$ cat src/rtl/am_lock_bip_module.sv
// Per-lane alignment-marker lock for the 100GbE PCS receive path. It finds and tracks
// AMs, swaps accepted AMs for an idle block, and checks BIP3 between consecutive markers.
module am_lock_bip_module #(
    parameter int LEN_CODED_BLOCK = 66,
    parameter int N_ALIGNER = 20,
    parameter int NB_LANE_ID = $clog2(N_ALIGNER),
    parameter logic [N_ALIGNER*24-1:0] AM_TABLE = {
        24'hC0F0E5, 24'h5F662A, 24'hADD6B7, 24'hC4314C, 24'h3536CD,
        24'h83C7CA, 24'h1AF8BD, 24'h5CB9B2, 24'hB99155, 24'hFD6C99,
        24'h68C9FB, 24'hA02476, 24'h7B4566, 24'h9A4A26, 24'hDD14C2,
        24'hF50709, 24'h4D957B, 24'h594BE8, 24'h9D718E, 24'hC16821},
    parameter int NB_PERIOD = 15,
    parameter int NB_INV_AM = 3,
    parameter int NB_ERROR_COUNTER = 32
) (
    input  logic                        i_clock,
    input  logic                        i_reset,
    input  logic                        i_enable,
    input  logic                        i_valid,
    input  logic                        i_block_lock,
    input  logic [LEN_CODED_BLOCK-1:0]  i_data,
    input  logic [NB_PERIOD-1:0]        i_am_period,
    input  logic [NB_INV_AM-1:0]        i_max_invalid_am,
    input  logic                        i_clear_counter,
    output logic [LEN_CODED_BLOCK-1:0]  o_data,
    output logic                        o_valid,
    output logic [NB_LANE_ID-1:0]       o_lane_id,
    output logic                        o_am_lock,
    output logic                        o_resync,
    output logic                        o_start_of_lane,
    output logic                        o_bip_error,
    output logic [NB_ERROR_COUNTER-1:0] o_bip_error_count
);

    localparam logic [LEN_CODED_BLOCK-1:0] IDLE_BLOCK = {2'b10, 8'h1E, 56'h0};
    localparam logic [NB_INV_AM:0]         INV_ONE    = 1;

    typedef enum logic [1:0] {LOCK_INIT, FIND_1ST, COUNT_1, COUNT_NEXT} state_t;

    state_t                      state_q, state_d;
    logic [NB_PERIOD-1:0]        timer_q, timer_d;
    logic [NB_LANE_ID-1:0]       lane_q, lane_d;
    logic [NB_INV_AM-1:0]        inv_q, inv_d;
    logic [7:0]                  acc_q, acc_d;
    logic [LEN_CODED_BLOCK-1:0]  data_q, data_d;
    logic                        valid_q, valid_d;
    logic                        lock_q, lock_d;
    logic                        resync_q, resync_d;
    logic                        sol_q, sol_d;
    logic                        bip_err_q, bip_err_d;
    logic [NB_ERROR_COUNTER-1:0] cnt_q, cnt_d;

    logic                  accept, expected, any_hit, lane_hit, am_accept, bip_inc;
    logic [NB_LANE_ID-1:0] hit_idx;
    logic [23:0]           lane_entry;
    logic [7:0]            blk_bip;
    logic [NB_INV_AM:0]    inv_next, inv_limit;

    function automatic logic am_match(input logic [LEN_CODED_BLOCK-1:0] d, input logic [23:0] e);
        return (d[65:64] == 2'b10) && (d[63:40] == e) && (d[31:8] == ~e);
    endfunction

    // Payload bit i lands in BIP bit 7-(i%8); the two sync-header bits fold into bits 3 and 4.
    function automatic logic [7:0] bip_of(input logic [LEN_CODED_BLOCK-1:0] d);
        logic [7:0] b;
        for (int k = 0; k < 8; k++) b[k] = ^(d[63:0] & {8{8'h80 >> k}});
        b[3] = b[3] ^ d[65];
        b[4] = b[4] ^ d[64];
        return b;
    endfunction

    assign accept    = i_valid && i_enable;
    assign expected  = (timer_q == i_am_period - NB_PERIOD'(1));
    assign blk_bip   = bip_of(i_data);
    assign lane_hit  = am_match(i_data, lane_entry);
    assign inv_next  = {1'b0, inv_q} + INV_ONE;
    assign inv_limit = (i_max_invalid_am == '0) ? INV_ONE : {1'b0, i_max_invalid_am};

    // Scan downwards so the lowest matching index wins.
    always_comb begin
        any_hit = 1'b0;
        hit_idx = '0;
        for (int k = N_ALIGNER - 1; k >= 0; k--) begin
            if (am_match(i_data, AM_TABLE[24*k +: 24])) begin
                any_hit = 1'b1;
                hit_idx = NB_LANE_ID'(k);
            end
        end
    end

    always_comb begin
        lane_entry = '0;
        for (int k = 0; k < N_ALIGNER; k++) begin
            if (lane_q == NB_LANE_ID'(k)) lane_entry = AM_TABLE[24*k +: 24];
        end
    end

    always_comb begin
        state_d   = state_q;
        timer_d   = timer_q;
        lane_d    = lane_q;
        inv_d     = inv_q;
        acc_d     = acc_q;
        data_d    = data_q;
        valid_d   = accept;
        lock_d    = lock_q;
        resync_d  = 1'b0;
        sol_d     = 1'b0;
        bip_err_d = 1'b0;
        cnt_d     = cnt_q;
        am_accept = 1'b0;
        bip_inc   = 1'b0;
        if (i_enable) begin
            if (!i_block_lock) begin
                state_d = LOCK_INIT;
                lock_d  = 1'b0;
                timer_d = '0;
                inv_d   = '0;
            end else begin
                case (state_q)
                    LOCK_INIT: begin
                        state_d = FIND_1ST;
                        timer_d = '0;
                    end
                    FIND_1ST: begin
                        if (accept && any_hit) begin
                            lane_d    = hit_idx;
                            timer_d   = '0;
                            am_accept = 1'b1;
                            state_d   = COUNT_1;
                        end
                    end
                    COUNT_1: begin
                        if (accept && !expected) begin
                            timer_d = timer_q + NB_PERIOD'(1);
                        end else if (accept) begin
                            timer_d = '0;
                            if (lane_hit) begin
                                lock_d    = 1'b1;
                                inv_d     = '0;
                                sol_d     = 1'b1;
                                am_accept = 1'b1;
                                state_d   = COUNT_NEXT;
                            end else begin
                                resync_d = 1'b1;
                                state_d  = FIND_1ST;
                            end
                        end
                    end
                    COUNT_NEXT: begin
                        if (accept && !expected) begin
                            timer_d = timer_q + NB_PERIOD'(1);
                        end else if (accept) begin
                            timer_d = '0;
                            if (lane_hit) begin
                                inv_d     = '0;
                                sol_d     = 1'b1;
                                am_accept = 1'b1;
                                bip_inc   = (acc_q != i_data[39:32]);
                                bip_err_d = bip_inc;
                            end else if (inv_next >= inv_limit) begin
                                lock_d   = 1'b0;
                                resync_d = 1'b1;
                                inv_d    = '0;
                                state_d  = LOCK_INIT;
                            end else begin
                                inv_d = inv_next[NB_INV_AM-1:0];
                            end
                        end
                    end
                    default: state_d = LOCK_INIT;
                endcase
            end
            // An accepted AM restarts the BIP window with its own contribution.
            if (accept) begin
                data_d = am_accept ? IDLE_BLOCK : i_data;
                acc_d  = am_accept ? blk_bip : (acc_q ^ blk_bip);
            end
            if ((state_d == FIND_1ST) && (state_q != FIND_1ST)) acc_d = '0;
            if (i_clear_counter) cnt_d = '0;
            else if (bip_inc && (cnt_q != '1)) cnt_d = cnt_q + NB_ERROR_COUNTER'(1);
        end
    end

    always_ff @(posedge i_clock or negedge i_reset) begin
        if (!i_reset) begin
            state_q   <= LOCK_INIT;
            timer_q   <= '0;
            lane_q    <= '0;
            inv_q     <= '0;
            acc_q     <= '0;
            data_q    <= '0;
            valid_q   <= 1'b0;
            lock_q    <= 1'b0;
            resync_q  <= 1'b0;
            sol_q     <= 1'b0;
            bip_err_q <= 1'b0;
            cnt_q     <= '0;
        end else begin
            state_q   <= state_d;
            timer_q   <= timer_d;
            lane_q    <= lane_d;
            inv_q     <= inv_d;
            acc_q     <= acc_d;
            data_q    <= data_d;
            valid_q   <= valid_d;
            lock_q    <= lock_d;
            resync_q  <= resync_d;
            sol_q     <= sol_d;
            bip_err_q <= bip_err_d;
            cnt_q     <= cnt_d;
        end
    end

    assign o_data            = data_q;
    assign o_valid           = valid_q;
    assign o_lane_id         = lane_q;
    assign o_am_lock         = lock_q;
    assign o_resync          = resync_q;
    assign o_start_of_lane   = sol_q;
    assign o_bip_error       = bip_err_q;
    assign o_bip_error_count = cnt_q;

endmodule

$ cat config.mk
export PLATFORM = ihp-sg13g2
export DESIGN_NAME = am_lock_bip_module
export DESIGN_NICKNAME = d
export VERILOG_FILES = /design/src/rtl/am_lock_bip_module.sv
export SDC_FILE = /design/constraint.sdc
export NUM_CORES = 1
export LEC_CHECK = 0
export BUFFER_PORTS_ARGS = -buffer_cell sg13g2_buf_2
export CAP_MARGIN = 0
export CELL_PAD_IN_SITES_DETAIL_PLACEMENT = 1
export CELL_PAD_IN_SITES_GLOBAL_PLACEMENT = 1
export CORE_AREA = 25 25 263 266
export CTS_BUF_LIST = sg13g2_buf_16
export DETAILED_ROUTE_END_ITERATION = 12
export DIE_AREA = 0 0 288 291
export GPL_TIMING_DRIVEN = 0
export PLACE_DENSITY = 0.7
export SKIP_LAST_GASP = 1
export SLEW_MARGIN = 20
export SYNTH_ARGS = -nofsm -noshare
export SYNTH_HDL_FRONTEND = slang
export SYNTH_SLANG_ARGS = --single-unit
$ cat constraint.sdc
create_clock -name i_clock -period 3.05 [get_ports i_clock]
set_clock_uncertainty 0.15 [all_clocks]
set_input_delay 0.4575 -clock i_clock [delete_from_list [all_inputs] [get_ports i_clock]]
set_output_delay 0.4575 -clock i_clock [all_outputs]
set_load 0.05 [all_outputs]
======== Yosys cells after proc, flatten, opt, wreduce, memory -nomap -nowiden ========
Index checks and enable logic that the tools add are counted.
storage, ports and cells
  flip-flop bits (word level) ............. 136
  output and inout bits ................... 108
cells by class
  add/subtract/negate cells ............... 4
  $lt $le $gt $ge ......................... 1
  equal/unequal tests ..................... 80
  mux-type cells .......................... 128
  bitwise gates (word level) .............. 4
  reductions and logical operators ........ 69
operators by type and width
  operator                 number
  $reduce_xor A64 Y1       8
  $eq A24 B24 Y1 const B   20
  $mux W24                 20
  $eq A24 B23 Y1 const B   12
  $eq A24 B22 Y1 const B   5
  $mux W5                  20
  $mux W66                 1
  $mux W32                 2
  $mux W15                 4
  $mux W1                  53
  $eq A24 B24 Y1           2
  $logic_and A1 B1 Y1      47
  $pmux W15 S3             1
  $eq A5 B4 Y1 const B     8
  $add A32 B1 Y32 const B  1
  $ne A32 B32 Y1 const B   1
  $mux W3                  9
  $eq A24 B18 Y1 const B   1
  $eq A24 B20 Y1 const B   1
  $eq A24 B21 Y1 const B   1
  $mux W8                  3
  $ne A3 B3 Y1 const B     8
  $not A24 Y24             1
  $eq A5 B3 Y1 const B     4
  other kinds (31)         53

======== Longest topological paths before layout ========
Gate-level depths: netlist of the first run.
  depth after elaboration ................. 34
  depth in mapped cells ................... 17
  depth with buffers taken out ............ 10

======== Least setup slack after synthesis of the first run ========
Ideal clock, no wire load.
  path type ............................... input port to flip-flop
  from .................................... in i_am_period[1]
  to ...................................... reg cnt_q[30] (netlist: o_bip_error_count[30])
  setup time .............................. 0.128 ns
  arrival time ............................ 2.220 ns
  required time ........................... 2.772 ns
  setup slack ............................. 0.552 ns
  stages .................................. 15
  path buffers ............................ 5
  cell sequence ........................... buf_4 > nor4_2 > nand4_1 > buf_4 > mux2_1 > a221oi_1 > and4_1 > buf_8 > nand2_2 > or2_1 > buf_4 > buf_8 > nor4_1 > mux2_1 > o21ai_1
between the ends
  longest elaborated chain between the ends .. 11
ends and longest elaborated chain
  element                       line  RTL
  start: declaration            22    input logic [NB_PERIOD-1:0] i_am_period,
  $sub A15 B1 Y15               73    assign expected = (timer_q == i_am_period - NB_PERIOD'(1));
  $eq A15 B15 Y1                73
  $logic_not A1 Y1              151   if (accept && !expected) begin
  $logic_and A1 B1 Y1           151
  $mux W1                       151
  $mux W1                       120   case (state_q)
  $mux W1                       114   if (!i_block_lock) begin
  $mux W1                       113   if (i_enable) begin
  $logic_and A1 B1 Y1           181   else if (bip_inc && (cnt_q != '1)) cnt_d = cnt_q + NB_ERROR_COUNTER'(1);
  $reduce_bool A2 Y1 (no line)  n/a
  $reduce_and A2 Y1 (no line)   n/a
  end signal: assignment        211   cnt_q <= cnt_d;
  end: declaration              51    logic [NB_ERROR_COUNTER-1:0] cnt_q, cnt_d;
No other way between the ends. The select of a mux whose other input is x is not followed.
A chain may end at the register's enable or synchronous reset.

======== Worst setup path in the final report of the first run ========
  from .................................... reg lane_q[3] (netlist: o_lane_id[3])
  to ...................................... reg cnt_q[25] (netlist: o_bip_error_count[25])
between the ends
  longest elaborated chain between the ends .. 33
  elaborated cells between the ends (all ways) .. 54
  those cells by class .................... eq/ne (21); mux (26); bitwise (1); reduce/logical (6)
ends and longest elaborated chain
  element                                                line  RTL
  start: declaration                                     42    logic [NB_LANE_ID-1:0] lane_q, lane_d;
  start signal: assignment                               202   lane_q <= lane_d;
  $logic_not A5 Y1                                       94    if (lane_q == NB_LANE_ID'(k)) lane_entry = AM_TABLE[24*k +: 24];
  $mux W24 (19 in a row)                                 94
  $mux W24 *                                             94
  $eq A24 B24 Y1 or $not A24 Y24 (tied branches)         60    return (d[65:64] == 2'b10) && (d[63:40] == e) && (d[31:8] == ~e);
  $logic_and A1 B1 Y1 or $eq A24 B24 Y1 (tied branches)  60
  $logic_and A1 B1 Y1 *                                  60
  $mux W1 *                                              155   if (lane_hit) begin
  $mux W1 *                                              153   end else if (accept) begin
  $mux W1 *                                              151
  $mux W1 *                                              120
  $mux W1 *                                              114
  $mux W1 *                                              113
  $logic_and A1 B1 Y1 *                                  181
  $reduce_bool A2 Y1 (no line) *                         n/a
  $reduce_and A2 Y1 (no line) *                          n/a
Mark *: on every way between the ends. The rest lies on a longest branch, timed or not. The select of a mux whose other input is x is not followed.

==> results of run 1 <==
==> kinds of logic (layout without fill, tap and decap cells) <==
kind of cell / after synthesis / in the layout / synth area share (%)
XOR/XNOR: 82 / 82 / 5.32
flip-flops: 136 / 136 / 29.8
multiplexers: 35 / 35 / 2.84
AO/OA/AOI/OAI: 310 / 310 / 14.4
AND/OR/NAND/NOR: 875 / 875 / 35.7
buffers and inverters: 284 / 655 / 12.0
==> worst max-delay path, delay by kind of cell (launching register included) <==
family                 cells  cell delay (ns)
buffers and inverters     10             1.16
AND/OR/NAND/NOR            5             0.70
AO/OA/AOI/OAI              3             0.46
flip-flops                 1             0.20
multiplexers               1             0.18
==> sequential cells by signal (all words and copies together) (netlist names) <==
register,count
acc_q,8
inv_q,3
o_am_lock,1
o_bip_error,1
o_bip_error_count,32
o_data,66
o_lane_id,5
o_resync,1
o_start_of_lane,1
o_valid,1
state_q,2
timer_q,15
==> worst max-delay path by stage <==
stage	cells after the start	to	slack [ns]	startpoint
5_1_grt	23	o_bip_error_count[2]$_DFFE_PN0P_	-0.03	o_lane_id[4]$_DFFE_PN0P_
6_report	19	o_bip_error_count[25]$_DFFE_PN0P_	0.09	o_lane_id[3]$_DFFE_PN0P_
2_1_floorplan	15	o_bip_error_count[30]$_DFFE_PN0P_	0.55	i_am_period[1]
3_5_place_dp	20	o_data[27]$_DFFE_PN0P_	-0.73	o_lane_id[1]$_DFFE_PN0P_
3_3_place_gp	14	o_data[49]$_DFFE_PN0P_	-0.09	i_data[27]
4_1_cts	20	o_bip_error_count[25]$_DFFE_PN0P_	0.006	o_lane_id[2]$_DFFE_PN0P_
==> per-layer routing <==
metal / up-vias / wire [um] / GRT usage [%] / part of all wire (%)
Metal1: 6826 / - / - / -
Metal4: 47 / 5250 / 0.756 / 6.5
Metal2: 6978 / 38000 / 28.6 / 47
Metal3: 615 / 37500 / 20.4 / 46
Metal5: - / 342 / 0 / 0.42
==> cell type report <==
cell class	instances	area, sq um
Timing Repair Buffer	314	3020
Clock inverter	8	43.5
Sequential cell	136	6670
Fill cell	4031	28600
Multi-Input combinational cell	1302	13200
Inverter	54	299
Buffer	230	2460
Clock buffer	49	2220
==> what timing repair did <==
| item | in CTS | in global routing |
|---|---|---|
| setup endpoints to repair | 112 | 103 |
| setup buffers | 13 | 21 |
| hold buffers | 0 | 0 |
| pin swaps | 14 | 26 |
| gates resized for setup | 43 | 72 |
==> metrics by stage <==
step	setup WS, ns	instances	total power, uW	instance area (sq um)	util [%]
2_1_floorplan	0.552	1722	3270	22400	-
3_3_place_gp	-0.0885	1891	3610	23900	42.4
3_5_place_dp	-0.729	2002	3640	24700	43.8
4_1_cts	0.00566	2072	6830	27300	48.3
5_1_grt	-0.0262	2093	7020	27900	49.4
6_report	0.0865	2093	6840	27900	49.4
==> synth_stat cells, types with 28 or more instances <==
cell type / count / area, sq um
xor2_1: 28 / 406
nor3_1: 69 / 626
buf_2: 67 / 608
nand2b_1: 43 / 390
nor4_1: 68 / 740
nand4_1: 90 / 980
inv_1: 52 / 283
o21ai_1: 119 / 1080
a22oi_1: 58 / 629
dfrbpq_1: 136 / 6660
buf_4: 32 / 464
nand2_1: 230 / 1670
xnor2_1: 54 / 784
nor2_1: 82 / 595
a21oi_1: 62 / 562
nor2b_1: 92 / 835
a21o_1: 49 / 622
buf_1: 112 / 813
nand3_1: 87 / 789
mux2_1: 35 / 635
and2_1: 34 / 308
==> placed cells by master, fill, tap and decap left out, types with 17 or more instances in the layout <==
master,count
xnor2_1,54
buf_8,31
a21o_1,49
and2_1,34
o21ai_1,119
mux2_1,35
nor2b_1,89
nor2_1,78
buf_16,55
nor3_1,65
buf_1,208
a21oi_1,62
xor2_1,28
nand2b_1,43
nand4_1,90
dfrbpq_1,133
inv_1,59
buf_2,253
nor4_1,58
nand3_1,87
a221oi_1,21
nor4_2,17
a22oi_1,58
nand2_1,229
buf_4,46
==> power breakdown <==
part,switching [uW],internal (uW)
sequential,78.4,2610
combinational,640,317
clock,854,2330
==> metrics.md, run 1 <==
| Metric | Value |
|---|---|
| DRC viols | 0 |
| Mapped Area | 0.0224 sq mm |
| Die Span X | 288 um |
| DRT antenna net count | 0 |
| Synthesized instance count | 1722 |
| WL final | 81100 um |
| First-pass GRT wire length | 117000 um |
| Synthesized area per cell | 13.0 sq um |
| Initial antenna violation count | 0 |
| Drt wl/cell | 38.7 um |
| Antenna cells | 0 |
| Total gr overflow | 0 |
| Share of layout cells above drive strength 1 | 20.5% |
| Status | finished with violations |
| Via Count | 14500 |
| DIE HEIGHT | 291 um |
| Ports | 198 |
| CTS clk-pin slew, worst paths | 0.02 ns |
| Startpoint types | flop |
| Max-slew headroom | 82.1% |
| Total clock sinks | 136 |
| Peak VDD IR | 14.1 mV |
| Hold Crit Class | flop to flop |
| Max H-tree Level | 5 |
| Vias per cell | 6.91 |
| GRT Total Usage | 12.2% |
| Max Buffers Root-to-Sink | 3 |
| 1st-iter DRT viols | 1109 |
| Leak | 1.77 uW |
| Kind of critical path | flop to flop |
| Hold path depth | 2 |
| Worst-Skew Late Latency | 0.31 ns |
| Worst-path cell chain | buf_8 > buf_4 > buf_4 > buf_2 > buf_2 > buf_4 > o21ai_1 > o21ai_1 > mux2_1 > nand3_1 > nor4_2 > buf_2 > buf_2 > nand4_1 > buf_4 > buf_16 > nor4_2 > a21o_1 > nand3_1 |
| R2R setup slack | 0.09 ns |
| Site Rows | 63 |
| Hold Startpoint | o_data[13]$_DFFE_PN0P_ |
| WHS Endpoint | o_data[13]$_DFFE_PN0P_ |
| Port bufs | 169 |
| Largest stage delay, worst path | 0.22 ns |
| Reg2Reg Depth | 19 |
| Tap cell count | 0 |
| Worst R2R Start | o_lane_id[3]$_DFFE_PN0P_ |
| DRT Pass-1 Iters | 5 |
| Main synth FF type | dfrbpq_1 |
| Yosys Warn Count | 1 |
| Final Hold Fails | 0 |
| CTS Buf Count | 49 |
| Critical path required time | 3.06 ns |
| Max_cap viols | 0 |
| Violated checks | max-fanout violations |
| Starting Density | 39.7% |
| Synthesis-to-layout area growth | 24.6% |
| Pin count of the biggest net entering global routing | 17 |
| Setup TNS | 0 ns |
| Syn Nets | 1812 |
| Final hold slack | 0.127 ns |
| Worst-path maximum fanout | 8 |
| Seq/Total Area, Yosys | 29.8% |
| CP max stage cell | nor4_2 |
| CTS tree | done |
| Setup crit end kind | flop |
| Actual slew at the worst max-slew pin | 0.450 ns |
| Vias in the first global route | 14500 |
| CP arrival | 2.98 ns |
| Max-fanout violation count | 1 |
| # setup viols final | 0 |
| Cell Pwr Density | 245 mW/mm^2 |
| Maximum clock frequency | 337 MHz |
| Count of cell types in the netlist | 37 |
| Tmin final | 2.96 ns |
| Worst flop-to-flop path endpoint | o_bip_error_count[25]$_DFFE_PN0P_ |
| Die area | 0.0838 sq mm |
| Clock tree root driver cell | buf_16 |
| FF+latch count, synth | 136 |
| Tcrit/Tclk final | 97.2% |
| Final nets | 2177 |
| HPWL after detailed placement | 64700 um |
| Core Box Area | 0.0565 sq mm |
| Max Slew Vio Count | 0 |
| Global placement routability congestion | 0.592 |
(Power assumes the default switching activity.)
==> run 2: changes to the inputs <==
Settings changed: ABC_AREA set to 1, CORE_AREA 25 25 263 266 to 25 25 258 261, DIE_AREA 0 0 288 291 to 0 0 283 286, PLACE_DENSITY 0.7 to 0.72.
==> metrics.md, run 2 <==
| Metric | Value |
|---|---|
| Starting Density | 39.2% (was 39.7%) |
| Max reg flops | 66 (unchanged) |
| Drt wl/cell | 36.6 um (was 38.7 um) |
| Most frequent cells in the layout | inv_1, buf_1, nor2_1, nand3_1, buf_2 (was buf_2, nand2_1, buf_1, dfrbpq_1, o21ai_1) |
| Actual slew at the worst max-slew pin | 0.444 ns (was 0.450 ns) |
| RSZ-0062 raised after global routing | true |
| DRT Pass-1 Iters | 5 (unchanged) |
| Register area | 0.00668 sq mm (was 0.00667 sq mm) |
| First-pass GRT wire length | 115000 um (was 117000 um) |
| Design Power | 7020 uW (was 6840 uW) |
| CTS Buf Count | 49 (unchanged) |
| Global placement routability congestion | 0.636 (was 0.592) |
| Final nets | 2340 (was 2177) |
| Critical path required time | 3.08 ns (was 3.06 ns) |
| Die area | 0.0809 sq mm (was 0.0838 sq mm) |
| DRT antenna net count | 0 (unchanged) |
| Yosys Warn Count | 1 (unchanged) |
| Internal | 5340 uW (was 5260 uW) |
| Antenna cells | 0 (unchanged) |
| Count of cell types in the netlist | 30 (was 37) |
| Max_cap viols | 0 (unchanged) |
| Final Non-Filler Cells | 2256 (was 2093) |
| Synthesized instance count | 1835 (was 1722) |
| Post-synth top area share | 31.2% (was 29.8%) |
| Final Hold Fails | 0 (unchanged) |
| Synthesized area per cell | 11.6 sq um (was 13.0 sq um) |
| Tcrit/Tclk final | 99.3% (was 97.2%) |
| FF+latch count, synth | 136 (unchanged) |
| Post-synth top area cell | dfrbpq_1 (unchanged) |
| CP arrival | 3.06 ns (was 2.98 ns) |
| Initial antenna violation count | 0 (unchanged) |
| WP buf/inv | 7 (was 10) |
| CTS tree | done (unchanged) |
| WL final | 82600 um (was 81100 um) |
| Max Slew Vio Count | 0 (unchanged) |
| Share of layout cells above drive strength 1 | 21.8% (was 20.5%) |
| Via Count | 14700 (was 14500) |
| Finished Cell Area | 0.0281 sq mm (was 0.0279 sq mm) |
| Vias per cell | 6.52 (was 6.91) |
| Max H-tree Level | 5 (unchanged) |
| Port bufs | 147 (was 169) |
| DIE HEIGHT | 286 um (was 291 um) |
| Cell class contributing the biggest share of worst-path delay | simple AND/OR/NAND/NOR gates (was buffers and inverters) |
| Die Span X | 283 um (was 288 um) |
| Total clock sinks | 136 (unchanged) |
| Clock tree root driver cell | buf_16 (unchanged) |
| Clk pwr share | 45.1% (was 46.6%) |
| Vias in the first global route | 14500 (about the same) |
| Violated checks | max-fanout violations (unchanged) |
| Tap cell count | 0 (unchanged) |
| Total gr overflow | 0 (unchanged) |
| Sequential power share | 39.1% (was 39.4%) |
| Worst-Skew Late Latency | 0.31 ns (about the same) |
| Startpoint types | input port (was flop) |
| Max-slew headroom | 82.3% (was 82.1%) |
| Worst setup slack after layout | 0.0201 ns (was 0.0865 ns) |
| Syn Nets | 1925 (was 1812) |
| Core Box Area | 0.0544 sq mm (was 0.0565 sq mm) |
| Seq/Total Area, Yosys | 31.2% (was 29.8%) |
| Largest cells by area after synthesis | dfrbpq_1, inv_1, nand3_1, nor2_1, xnor2_1 (was dfrbpq_1, nand2_1, o21ai_1, nand4_1, nor2b_1) |
| Commonest non-fill, non-tap cell in the layout | inv_1 (was buf_2) |
| Mapped Area | 0.0214 sq mm (was 0.0224 sq mm) |
| Comb pwr share | 15.8% (was 14.0%) |
| Ports | 198 (unchanged) |
| Top-count cell post-synth | inv_1 (was nand2_1) |
| Worst R2R Start | o_bip_error_count[2]$_DFFE_PN0P_ (was o_lane_id[3]$_DFFE_PN0P_) |
| DRC viols | 0 (unchanged) |
| Synthesis-to-layout area growth | 31.6% (was 24.6%) |
| Pre-CTS setup slack | -1.26 ns (was -0.729 ns) |
| Placed cells | 2053 (was 2002) |
| Multi-input gate area | 0.0126 sq mm (was 0.0132 sq mm) |
| Setup crit end kind | flop (unchanged) |
| Site Rows | 62 (was 63) |
| Kind of critical path | input port to flop (was flop to flop) |
| 1st-iter DRT viols | 1356 (was 1109) |
| HPWL after detailed placement | 64600 um (was 64700 um) |
| Hold Crit Class | flop to flop (unchanged) |
| Sw frac | 23.9% (was 23.0%) |
| Max Buffers Root-to-Sink | 3 (unchanged) |
| Maximum clock frequency | 330 MHz (was 337 MHz) |
| Pin count of the biggest net entering global routing | 17 (unchanged) |
| Largest stage delay, worst path | 0.20 ns (was 0.22 ns) |
| Main synth FF type | dfrbpq_1 (unchanged) |
| Hold Startpoint | o_data[22]$_DFFE_PN0P_ (was o_data[13]$_DFFE_PN0P_) |
| Layout fillers | 4022 (was 4031) |
| # setup viols final | 0 (unchanged) |
| Top post-synthesis cells by count | inv_1, nor2_1, nand3_1 (was nand2_1, dfrbpq_1, o21ai_1) |
| Peak VDD IR | 5.90 mV (was 14.1 mV) |
| Tmin final | 3.03 ns (was 2.96 ns) |
| Cell Pwr Density | 250 mW/mm^2 (was 245 mW/mm^2) |
| GRT Total Usage | 12.7% (was 12.2%) |
| Placed Area | 0.0232 sq mm (was 0.0247 sq mm) |
| Status | finished with violations (unchanged) |
| Max-fanout violation count | 1 (unchanged) |
| Leak | 1.58 uW (was 1.77 uW) |
| Worst-path maximum fanout | 8 (unchanged) |
| Worst setup path startpoint | i_data[50] (was o_lane_id[3]$_DFFE_PN0P_) |
| CTS clk-pin slew, worst paths | 0.02 ns (about the same) |
| CP max stage cell | nand4_1 (was nor4_2) |
| Sw power | 1680 uW (was 1570 uW) |
[run 2: cell type report]
cell class                 count  share of cell area, %
multi-input combinational   1261                   44.6
sequential                   136                   23.7
timing repair buffer         376                   13.0
clock buffer                  49                   7.90
inverter                     309                   6.15
buffer                       117                   4.41
clock inverter                 8                  0.155
[run 2: worst min-delay path, stage by stage, from the launching register on]
cell      delay, ns
dfrbpq_1       0.17
inv_1          0.03
o21ai_1        0.05
[run 2: kinds of logic (layout without fill, tap and decap cells)]
group	Yosys count	in the layout	synth area share (%)
flops	136	136	31.2
simple gates	998	998	41.1
compound gates	144	144	6.20
xor+xnor	116	116	7.88
mux	3	3	0.255
buf+inv	438	859	13.3
[run 2: per-layer routing]
metal | wire length, um | vias up | share of wire, % | GRT usage (%)
Metal1 | - | 6907 | - | -
Metal4 | 6140 | 49 | 7.4 | 1.15
Metal2 | 39200 | 7019 | 47 | 30.2
Metal3 | 36800 | 739 | 44 | 20.6
Metal5 | 526 | - | 0.64 | 0.148
[run 2: final timing paths]
path / end / slack (ns) / cells after the start
max: acc_q[3]$_DFFE_PN0P_ / 0.02 / 26
min: o_data[22]$_DFFE_PN0P_ / 0.14 / 2
max reg2reg: o_bip_error_count[29]$_DFFE_PN0P_ / 0.07 / 21
min reg2reg: o_data[22]$_DFFE_PN0P_ / 0.14 / 2
max in group asynchronous: o_data[13]$_DFFE_PN0P_ / 1.16 / 7
min in group asynchronous: o_data[42]$_DFFE_PN0P_ / 0.60 / 3
[run 2: per-stage QoR]
step                      setup TNS, ns  hold slack (ns)  utilization, %
final                                 0            0.144            51.7
after global routing              -6.29           0.0849            51.7
after CTS                             0            0.147            48.9
after detailed placement        -104.92            0.140            42.6
after global placement           -75.32            0.136            41.7
after floorplan                       0            0.137               -
[run 2: power by group through the flow]
stage               Combinational (uW)  Sequential, uW  Clock, uW
CTS                               1060            2740       3180
finish                            1110            2750       3170
global placement                  1000            2760          0
detailed placement                1040            2760          0
floorplan                          464            2950          0
global route                      1180            2760       3300
[run 2: timing repair]
| item | in CTS | in global routing |
|---|---|---|
| endpoints found under the hold margin | 0 | 0 |
| resized for setup | 129 | 125 |
| setup endpoints to repair | 125 | 124 |
| setup buffers | 81 | 96 |
| pin swaps | 37 | 70 |
| hold buffers | 0 | 0 |
==> run 3: changes to the inputs <==
Settings changed: BUFFER_PORTS_ARGS -buffer_cell sg13g2_buf_2 to -buffer_cell sg13g2_buf_4.
==> metrics.md, run 3 (synthesis results as in run 2) <==
| Metric | Value |
|---|---|
| DRC viols | 0 (unchanged) |
| Status | finished with violations (unchanged) |
| Setup crit end kind | flop (unchanged) |
| Kind of critical path | input port to flop (unchanged) |
| Via Count | 14800 (was 14700) |
| # setup viols final | 21 (was 0) |
| Sw frac | 23.9% (about the same) |
| CP arrival | 3.16 ns (was 3.06 ns) |
| Worst-path cell chain | buf_4 > inv_1 > nand2_1 > buf_1 > buf_2 > nor3_1 > nand3_1 > nor4_2 > nand4_1 > nand2_1 > nor2_1 > and3_1 > nand2_2 > nand2_1 > nor2_1 > nor2_1 > a21oi_1 > nand2_1 > nand2_1 > nor2_2 > nor2_1 > buf_4 > nand2_1 > nand2_1 |
| Largest stage delay, worst path | 0.25 ns (was 0.20 ns) |
| Commonest non-fill, non-tap cell in the layout | inv_1 (unchanged) |
| Max H-tree Level | 5 (unchanged) |
| Sequential power share | 38.7% (was 39.1%) |
| WL final | 83700 um (was 82600 um) |
| Global placement routability congestion | 0.620 (was 0.636) |
| Layout fillers | 4032 (was 4022) |
| Max Buffers Root-to-Sink | 3 (unchanged) |
| Max reg flops | 66 (unchanged) |
| Die area | 0.0809 sq mm (unchanged) |
| DIE HEIGHT | 286 um (unchanged) |
| Worst setup slack after layout | -0.0852 ns (was 0.0201 ns) |
| Internal | 5400 uW (was 5340 uW) |
| Tmin final | 3.14 ns (was 3.03 ns) |
| RSZ-0062 raised after global routing | true (unchanged) |
| Violated checks | max-fanout violations, negative setup slack (was max-fanout violations) |
| Final nets | 2325 (was 2340) |
| CP max stage cell | nand3_1 (was nand4_1) |
| Leak | 1.56 uW (was 1.58 uW) |
| Max-fanout violation count | 1 (unchanged) |
| Reg2Reg Depth | 27 (was 21) |
| Max_cap viols | 0 (unchanged) |
| Maximum clock frequency | 319 MHz (was 330 MHz) |
| Antenna cells | 0 (unchanged) |
| R2R setup slack | 0.07 ns (about the same) |
| Core Box Area | 0.0544 sq mm (unchanged) |
| CTS Buf Count | 49 (unchanged) |
| Total gr overflow | 0 (unchanged) |
| Max Slew Vio Count | 0 (unchanged) |
| Startpoint types | input port (unchanged) |
| Starting Density | 39.2% (unchanged) |
| Most used cell, CP | nand2_1 |
| Total clock sinks | 136 (unchanged) |
| HPWL after detailed placement | 65500 um (was 64600 um) |
| Die Span X | 283 um (unchanged) |
| Actual slew at the worst max-slew pin | 0.478 ns (was 0.444 ns) |
| Pre-CTS setup slack | -1.32 ns (was -1.26 ns) |
| Critical path required time | 3.07 ns (was 3.08 ns) |
| Design Power | 7090 uW (was 7020 uW) |
| WHS Endpoint | o_data[3]$_DFFE_PN0P_ (was o_data[22]$_DFFE_PN0P_) |
| Most frequent cells in the layout | inv_1, buf_1, nor2_1, nand3_1, buf_4 (was inv_1, buf_1, nor2_1, nand3_1, buf_2) |
| CTS clk-pin slew, worst paths | 0.02 ns (about the same) |
| Site Rows | 62 (unchanged) |
| DRT antenna net count | 0 (unchanged) |
| Final Hold Fails | 0 (unchanged) |
| Vias in the first global route | 14500 (about the same) |
| Worst-Skew Late Latency | 0.30 ns (was 0.31 ns) |
| Cell Pwr Density | 248 mW/mm^2 (was 250 mW/mm^2) |
| Vias per cell | 6.60 (was 6.52) |
| DRT Pass-1 Iters | 5 (unchanged) |
| Hold Startpoint | o_data[3]$_DFFE_PN0P_ (was o_data[22]$_DFFE_PN0P_) |
| Peak VDD IR | 5.84 mV (was 5.90 mV) |
| Synthesis-to-layout area growth | 33.6% (was 31.6%) |
| Hold path depth | 2 (unchanged) |
| First-pass GRT wire length | 118000 um (was 115000 um) |
| Clk pwr share | 44.8% (was 45.1%) |
| Clock tree root driver cell | buf_16 (unchanged) |
| CTS tree | done (unchanged) |
| Initial antenna violation count | 1 (was 0) |
| Worst flop-to-flop path endpoint | o_data[19]$_DFFE_PN0P_ (was o_bip_error_count[29]$_DFFE_PN0P_) |
| Hold Crit Class | flop to flop (unchanged) |
| Worst R2R Start | o_lane_id[3]$_DFFE_PN0P_ (was o_bip_error_count[2]$_DFFE_PN0P_) |
| Cts-stage hold buffer count | 0 (unchanged) |
| Max-slew headroom | 80.9% (was 82.3%) |
| Ports | 198 (unchanged) |
| Drt wl/cell | 37.4 um (was 36.6 um) |
| Sw power | 1690 uW (was 1680 uW) |
| Worst-path maximum fanout | 8 (unchanged) |
| Setup TNS | -1.04 ns (was 0 ns) |
| Comb pwr share | 16.4% (was 15.8%) |
| Tcrit/Tclk final | 103% (was 99.3%) |
| 1st-iter DRT viols | 1273 (was 1356) |
| Pin count of the biggest net entering global routing | 17 (unchanged) |
| Tap cell count | 0 (unchanged) |
| Share of layout cells above drive strength 1 | 21.2% (was 21.8%) |
| Port bufs | 147 (unchanged) |
| GRT Total Usage | 13.1% (was 12.7%) |
==> run 3: cell types whose count changed in the layout (fill, tap and decap cells not counted), moves of 6 or more <==
cell,change
nand2_1,+6
buf_1,-8
buf_2,-150
buf_4,+153
nand2_2,-6
buf_8,-6
==> run 3: metrics by stage <==
step,cell area (sq um),hold WS (ns),util [%],cells
3_5_place_dp,24000,0.142,44.1,2052
5_1_grt,28600,0.153,52.4,2241
4_1_cts,27500,0.151,50.5,2186
2_1_floorplan,21400,0.137,-,1835
3_3_place_gp,23500,0.140,43.2,1982
6_report,28600,0.147,52.4,2241
==> run 3: how the worst max path moves through the flow <==
| stage | startpoint | to | slack, ns | cells after the start |
|---|---|---|---|---|
| 2_1_floorplan | i_am_period[0] | o_bip_error_count[14]$_DFFE_PN0P_ | 0.11 | 25 |
| 3_3_place_gp | i_data[13] | timer_q[11]$_DFFE_PN0P_ | -0.85 | 16 |
| 3_5_place_dp | i_data[13] | o_data[19]$_DFFE_PN0P_ | -1.32 | 19 |
| 4_1_cts | o_bip_error_count[0]$_DFFE_PN0P_ | o_bip_error_count[14]$_DFFE_PN0P_ | 0.007 | 21 |
| 5_1_grt | i_am_period[0] | o_data[19]$_DFFE_PN0P_ | -0.13 | 30 |
| 6_report | i_data[64] | acc_q[5]$_DFFE_PN0P_ | -0.09 | 24 |
==> run 3: repair_timing <==
item / in CTS / in global routing
setup buffers: 82 / 73
endpoints found under the setup margin: 125 / 121
gates cloned: 0 / 0
gates resized for setup: 123 / 104
pin swaps: 42 / 68
==> run 3: area by class of cell <==
type,instances,area (sq um),share of cell area (%)
Buffer,119,1230,4.31
Clock buffer,49,2220,7.78
Clock inverter,8,43.5,0.152
Inverter,309,1730,6.06
Multi-Input combinational cell,1261,12500,43.8
Sequential cell,136,6680,23.4
Timing Repair Buffer,359,4150,14.5
==> run 3: routing by layer <==
| layer | vias up | GRT usage [%] | share of wire, % | wire [um] |
|---|---|---|---|---|
| Metal4 | 66 | 1.33 | 7.5 | 6280 |
| Metal2 | 7134 | 31.2 | 47 | 39700 |
| Metal1 | 6868 | - | - | - |
| Metal5 | - | 0 | 0.69 | 576 |
| Metal3 | 729 | 21.1 | 44 | 37200 |
==> run 3: worst max-delay path: cells and delay by family <==
kind	cells	cell delay, ns
and+or+nand+nor	18	2.03
buffers and inverters	5	0.58
AOI/OAI and AO/OA	1	0.07
==> run 3: power groups by stage <==
stage          clock, uW  combinational [uW]  sequential (uW)
2_1_floorplan          0                 464             2950
6_report            3180                1170             2750
3_5_place_dp           0                1120             2760
4_1_cts             3180                1140             2750
3_3_place_gp           0                1080             2750
5_1_grt             3290                1240             2760
